**src/rtl/cpu_logic_pkg.sv**
```systemverilog
// Shared defaults for the small logic cells used by the multi-cycle CPU datapath.
package cpu_logic_pkg;

  localparam int unsigned AND_WIDTH_DEF = 1;
  localparam int unsigned HIT_CNT_W_DEF = 8;

endpackage : cpu_logic_pkg

```
**src/rtl/and_sat_counter.sv**
```systemverilog
// Saturating up-counter with synchronous clear; clear wins over increment.
module and_sat_counter import cpu_logic_pkg::*; #(
  parameter int unsigned Width = HIT_CNT_W_DEF
) (
  input  logic             clk_i,
  input  logic             clr_i,
  input  logic             inc_i,
  output logic [Width-1:0] cnt_o
);

  logic [Width-1:0] cnt_d, cnt_q;

  // Stop at all-ones rather than wrapping back to zero.
  always_comb begin
    cnt_d = cnt_q;
    if (inc_i && (cnt_q != {Width{1'b1}})) begin
      cnt_d = cnt_q + Width'(1);
    end
  end

  always_ff @(posedge clk_i) begin
    if (clr_i) begin
      cnt_q <= '0;
    end else begin
      cnt_q <= cnt_d;
    end
  end

  assign cnt_o = cnt_q;

endmodule : and_sat_counter

```
**src/rtl/and_gate_unit.sv**
```systemverilog
// Bitwise AND cell: combinational result plus registered copy, all-ones flag and hit counter.
module and_gate_unit import cpu_logic_pkg::*; #(
  parameter int unsigned WIDTH = AND_WIDTH_DEF,
  parameter int unsigned CNT_W = HIT_CNT_W_DEF
) (
  input  logic             clk,
  input  logic             rst,
  input  logic [WIDTH-1:0] A,
  input  logic [WIDTH-1:0] B,
  // Historical name; carries A & B.
  output logic [WIDTH-1:0] OR_OUT,
  output logic [WIDTH-1:0] OUT_Q,
  output logic             ALL_ONES,
  output logic [CNT_W-1:0] HIT_CNT
);

  if (WIDTH < 1 || WIDTH > 64) begin : gen_bad_width
    $error("and_gate_unit: WIDTH must be in 1..64");
  end
  if (CNT_W < 2 || CNT_W > 32) begin : gen_bad_cnt_w
    $error("and_gate_unit: CNT_W must be in 2..32");
  end

  logic [WIDTH-1:0] and_res;
  logic [WIDTH-1:0] res_q;

  assign and_res  = A & B;
  assign OR_OUT   = and_res;
  assign ALL_ONES = &and_res;

  always_ff @(posedge clk) begin
    if (rst) begin
      res_q <= '0;
    end else begin
      res_q <= and_res;
    end
  end

  assign OUT_Q = res_q;

  and_sat_counter #(
    .Width(CNT_W)
  ) u_hit_cnt (
    .clk_i(clk),
    .clr_i(rst),
    .inc_i(|and_res),
    .cnt_o(HIT_CNT)
  );

endmodule : and_gate_unit

```
**config.mk**
```make
export PLATFORM = ihp-sg13g2
export DESIGN_NAME = and_gate_unit
export DESIGN_NICKNAME = d
export VERILOG_FILES = /design/src/rtl/cpu_logic_pkg.sv /design/src/rtl/and_sat_counter.sv /design/src/rtl/and_gate_unit.sv
export SDC_FILE = /design/constraint.sdc
export NUM_CORES = 1
export LEC_CHECK = 0
export ABC_AREA = 1
export BUFFER_PORTS_ARGS = -buffer_cell sg13g2_buf_2
export CAP_MARGIN = 5
export CORE_AREA = 35 35 98 101
export DETAILED_ROUTE_END_ITERATION = 6
export DIE_AREA = 0 0 133 136
export SKIP_CTS_REPAIR_TIMING = 1
export SLEW_MARGIN = 30
export SYNTH_ARGS = -nofsm -noshare
export SYNTH_HDL_FRONTEND = slang
export SYNTH_SLANG_ARGS = --single-unit
```
**constraint.sdc**
```tcl
create_clock -name clk -period 2 [get_ports clk]
set_clock_uncertainty 0.2 [all_clocks]
set_input_delay 0.3 -clock clk [delete_from_list [all_inputs] [get_ports clk]]
set_output_delay 0.3 -clock clk [all_outputs]
set_load 0.02 [all_outputs]
```
==> metrics.txt <==
crit path DAT 1.41 ns; Overflow after GRT 0; Ports 15; Max Transition Viols Final 0; TAP cells 0; Root Buffer buf_2; Metal4 Wirelength 17 µm; Yosys top cell by area dfrbpq_1; synthesized area per cell 15.1 µm²; Synth area leaders dfrbpq_1, nand2_1, nand3_1; Site Rows 16; Final setup viols 0; pin count of the biggest net entering global routing 9; Setup crit end kind register; post-route ant nets 0; synth cell count leaders nand2_1, dfrbpq_1, nand3_1; register area share after synthesis 51.2%; number of diodes 0; Synth Warn # 1; Post-Syn Area 862 µm²; slew margin rel. 83.7%; residual DRC count 0; later-pin clock latency in the skew report 0.16 ns; Core Area 0.00380 mm²; worst reg2reg path endpoint u_hit_cnt.cnt_o[4]$_SDFFE_PP0P_; critical path peak fanout 8; critical path class reg2reg; max_cap viols 0; worst r2r path cells 6; HP Class in2reg; Die Span Y 136 µm; vias in the first global route 405; status finished clean; post-DR wirelength/cell 22.4 µm; die area 0.0181 mm²; antenna violations before repair 0; HPWL after DPL 1510 µm; area delta synth->final 22.7%; Primary FF master, synth dfrbpq_1; minimum clock period 1.57 ns; clock-pin slew on the worst setup and hold paths 0.06 ns; CTS buffer count 3; Crit Reg-Reg Startpoint u_hit_cnt.cnt_o[2]$_SDFFE_PP0P_; Metal3 wire length 763 µm; Port Buffers 14; first-pass GRT wire length 2610 µm; Total GRT Usage 1.40%; Min-Delay Path Depth 2; vias post-DR 396; first-pass detailed-route iteration total 4; Die Width 133 µm; Yosys reg bits 9; synth unique cells 16; pwr/cell area 318 mW/mm²; ratio of cells with drive above 1 in the final layout 24.7%; Starting Density 22.7%; GP Congestion 0.477; Critical Path Start Type register; final cell count without fillers 81; worst slew pin tran 0.409 ns; final-stage net count 86; Post-Synthesis Cells 57; RSZ-0062 raised after global routing no; min-delay src rst; DRT Wirelength 1810 µm; Final TNS setup 0 ns; Tcrit/Tclk final 78.4%; Placed Cells 77; WL Metal2 1030 µm; clk sinks 9; Yosys top cell area share 51.2%; count leader, synth nand2_1; Vias/cell 4.89; iteration-0 DRC count of the detailed router 5; max-fanout violation count 0; Leak Pwr 173 nW; VDD IR max 1.50 mV; clock buffer depth 2; CTS tree done; R2R Setup Slk 0.43 ns; Max Freq 0.637 GHz; CP Data Required Time 1.84 ns; endpoints failing hold 0; H-tree levels 1; hold path endpoint u_hit_cnt.cnt_o[3]$_SDFFE_PP0P_
layout make-up:
type                       instances  area, µm²
tie                                9       65.3
clock buffer                       3       27.2
fill                             271       2750
clock inverter                     1       5.44
inverter                           7       39.9
multi-input combinational         38        352
sequential                         9        441
timing repair buffer              14        127
state kept, by name, indices dropped and copies added, names as in the netlist:
| signal | cells |
|---|---|
| OUT_Q | 1 |
| u_hit_cnt.cnt_o | 8 |
worst max-delay path, cell delays in order, from the launching register on:
cell	delay [ns]
dfrbpq_1	0.23
nand3_1	0.18
nor3_2	0.16
nand4_1	0.39
nand2_2	0.14
nand2_1	0.07
a21oi_1	0.07
report_power, final:
part	switching, W	total (W)	internal (W)
registers	0.00000139	0.000246	0.000245
logic	0.0000122	0.0000180	0.00000579
clock network	0.0000405	0.0000720	0.0000313
routing by layer:
layer	GRT usage, %	share of wire [%]	vias up
Metal1	-	-	228
Metal4	0	0.94	0
Metal5	0	0	-
Metal2	3.55	57	164
Metal3	2.21	42	4
worst max path at each step:
| stage | start | endpoint | slack [ns] | cells after the start |
|---|---|---|---|---|
| after floorplan | u_hit_cnt.cnt_o[1]$_SDFFE_PP0P_ | u_hit_cnt.cnt_o[5]$_SDFFE_PP0P_ | 0.74 | 7 |
| after global placement | u_hit_cnt.cnt_o[2]$_SDFFE_PP0P_ | u_hit_cnt.cnt_o[4]$_SDFFE_PP0P_ | 0.53 | 6 |
| after detailed placement | u_hit_cnt.cnt_o[2]$_SDFFE_PP0P_ | u_hit_cnt.cnt_o[5]$_SDFFE_PP0P_ | 0.46 | 6 |
| after CTS | u_hit_cnt.cnt_o[2]$_SDFFE_PP0P_ | u_hit_cnt.cnt_o[4]$_SDFFE_PP0P_ | 0.43 | 6 |
| after global routing | u_hit_cnt.cnt_o[2]$_SDFFE_PP0P_ | u_hit_cnt.cnt_o[4]$_SDFFE_PP0P_ | 0.31 | 6 |
| final | u_hit_cnt.cnt_o[2]$_SDFFE_PP0P_ | u_hit_cnt.cnt_o[4]$_SDFFE_PP0P_ | 0.43 | 6 |
cells in the final DEF (no fill, tap or decap):
| cell | netlist | layout |
|---|---|---|
| xor2_1 | 1 | 1 |
| nand3_1 | 8 | 8 |
| tiehi | 1 | 9 |
| nand2_1 | 10 | 10 |
| a21oi_1 | 7 | 7 |
| inv_1 | 6 | 7 |
| inv_2 | 1 | 1 |
| dfrbpq_1 | 9 | 9 |
| nand2_2 | 1 | 1 |
| nor3_2 | 1 | 1 |
| nor2_1 | 5 | 5 |
| nand4_1 | 1 | 1 |
| a22oi_1 | 1 | 1 |
| xnor2_1 | 3 | 3 |
| buf_2 | 0 | 17 |
metrics by stage:
| step | hold WS, ns | total power [W] | area (µm²) | util, % | setup slack (ns) |
|---|---|---|---|---|---|
| after floorplan | 0.142 | 0.000261 | 920 | - | 0.741 |
| after global placement | 0.109 | 0.000269 | 1030 | 27.0 | 0.532 |
| after detailed placement | 0.107 | 0.000269 | 1030 | 27.0 | 0.458 |
| after CTS | 0.107 | 0.000340 | 1060 | 27.8 | 0.426 |
| after global routing | 0.111 | 0.000348 | 1060 | 27.8 | 0.313 |
| final | 0.108 | 0.000337 | 1060 | 27.8 | 0.431 |
cell families (layout without fill, tap and decap cells):
| logic type | after synthesis | count (layout) | share of synthesized area, % |
|---|---|---|---|
| buffers and inverters | 9 | 25 | 7.16 |
| flip-flops | 9 | 9 | 51.2 |
| AND/OR/NAND/NOR | 26 | 26 | 25.5 |
| XOR/XNOR | 4 | 4 | 6.74 |
| AO/OA/AOI/OAI | 8 | 8 | 8.63 |
| other | 1 | 9 | 0.842 |
Note: power is estimated with default switching activity, not from simulation.
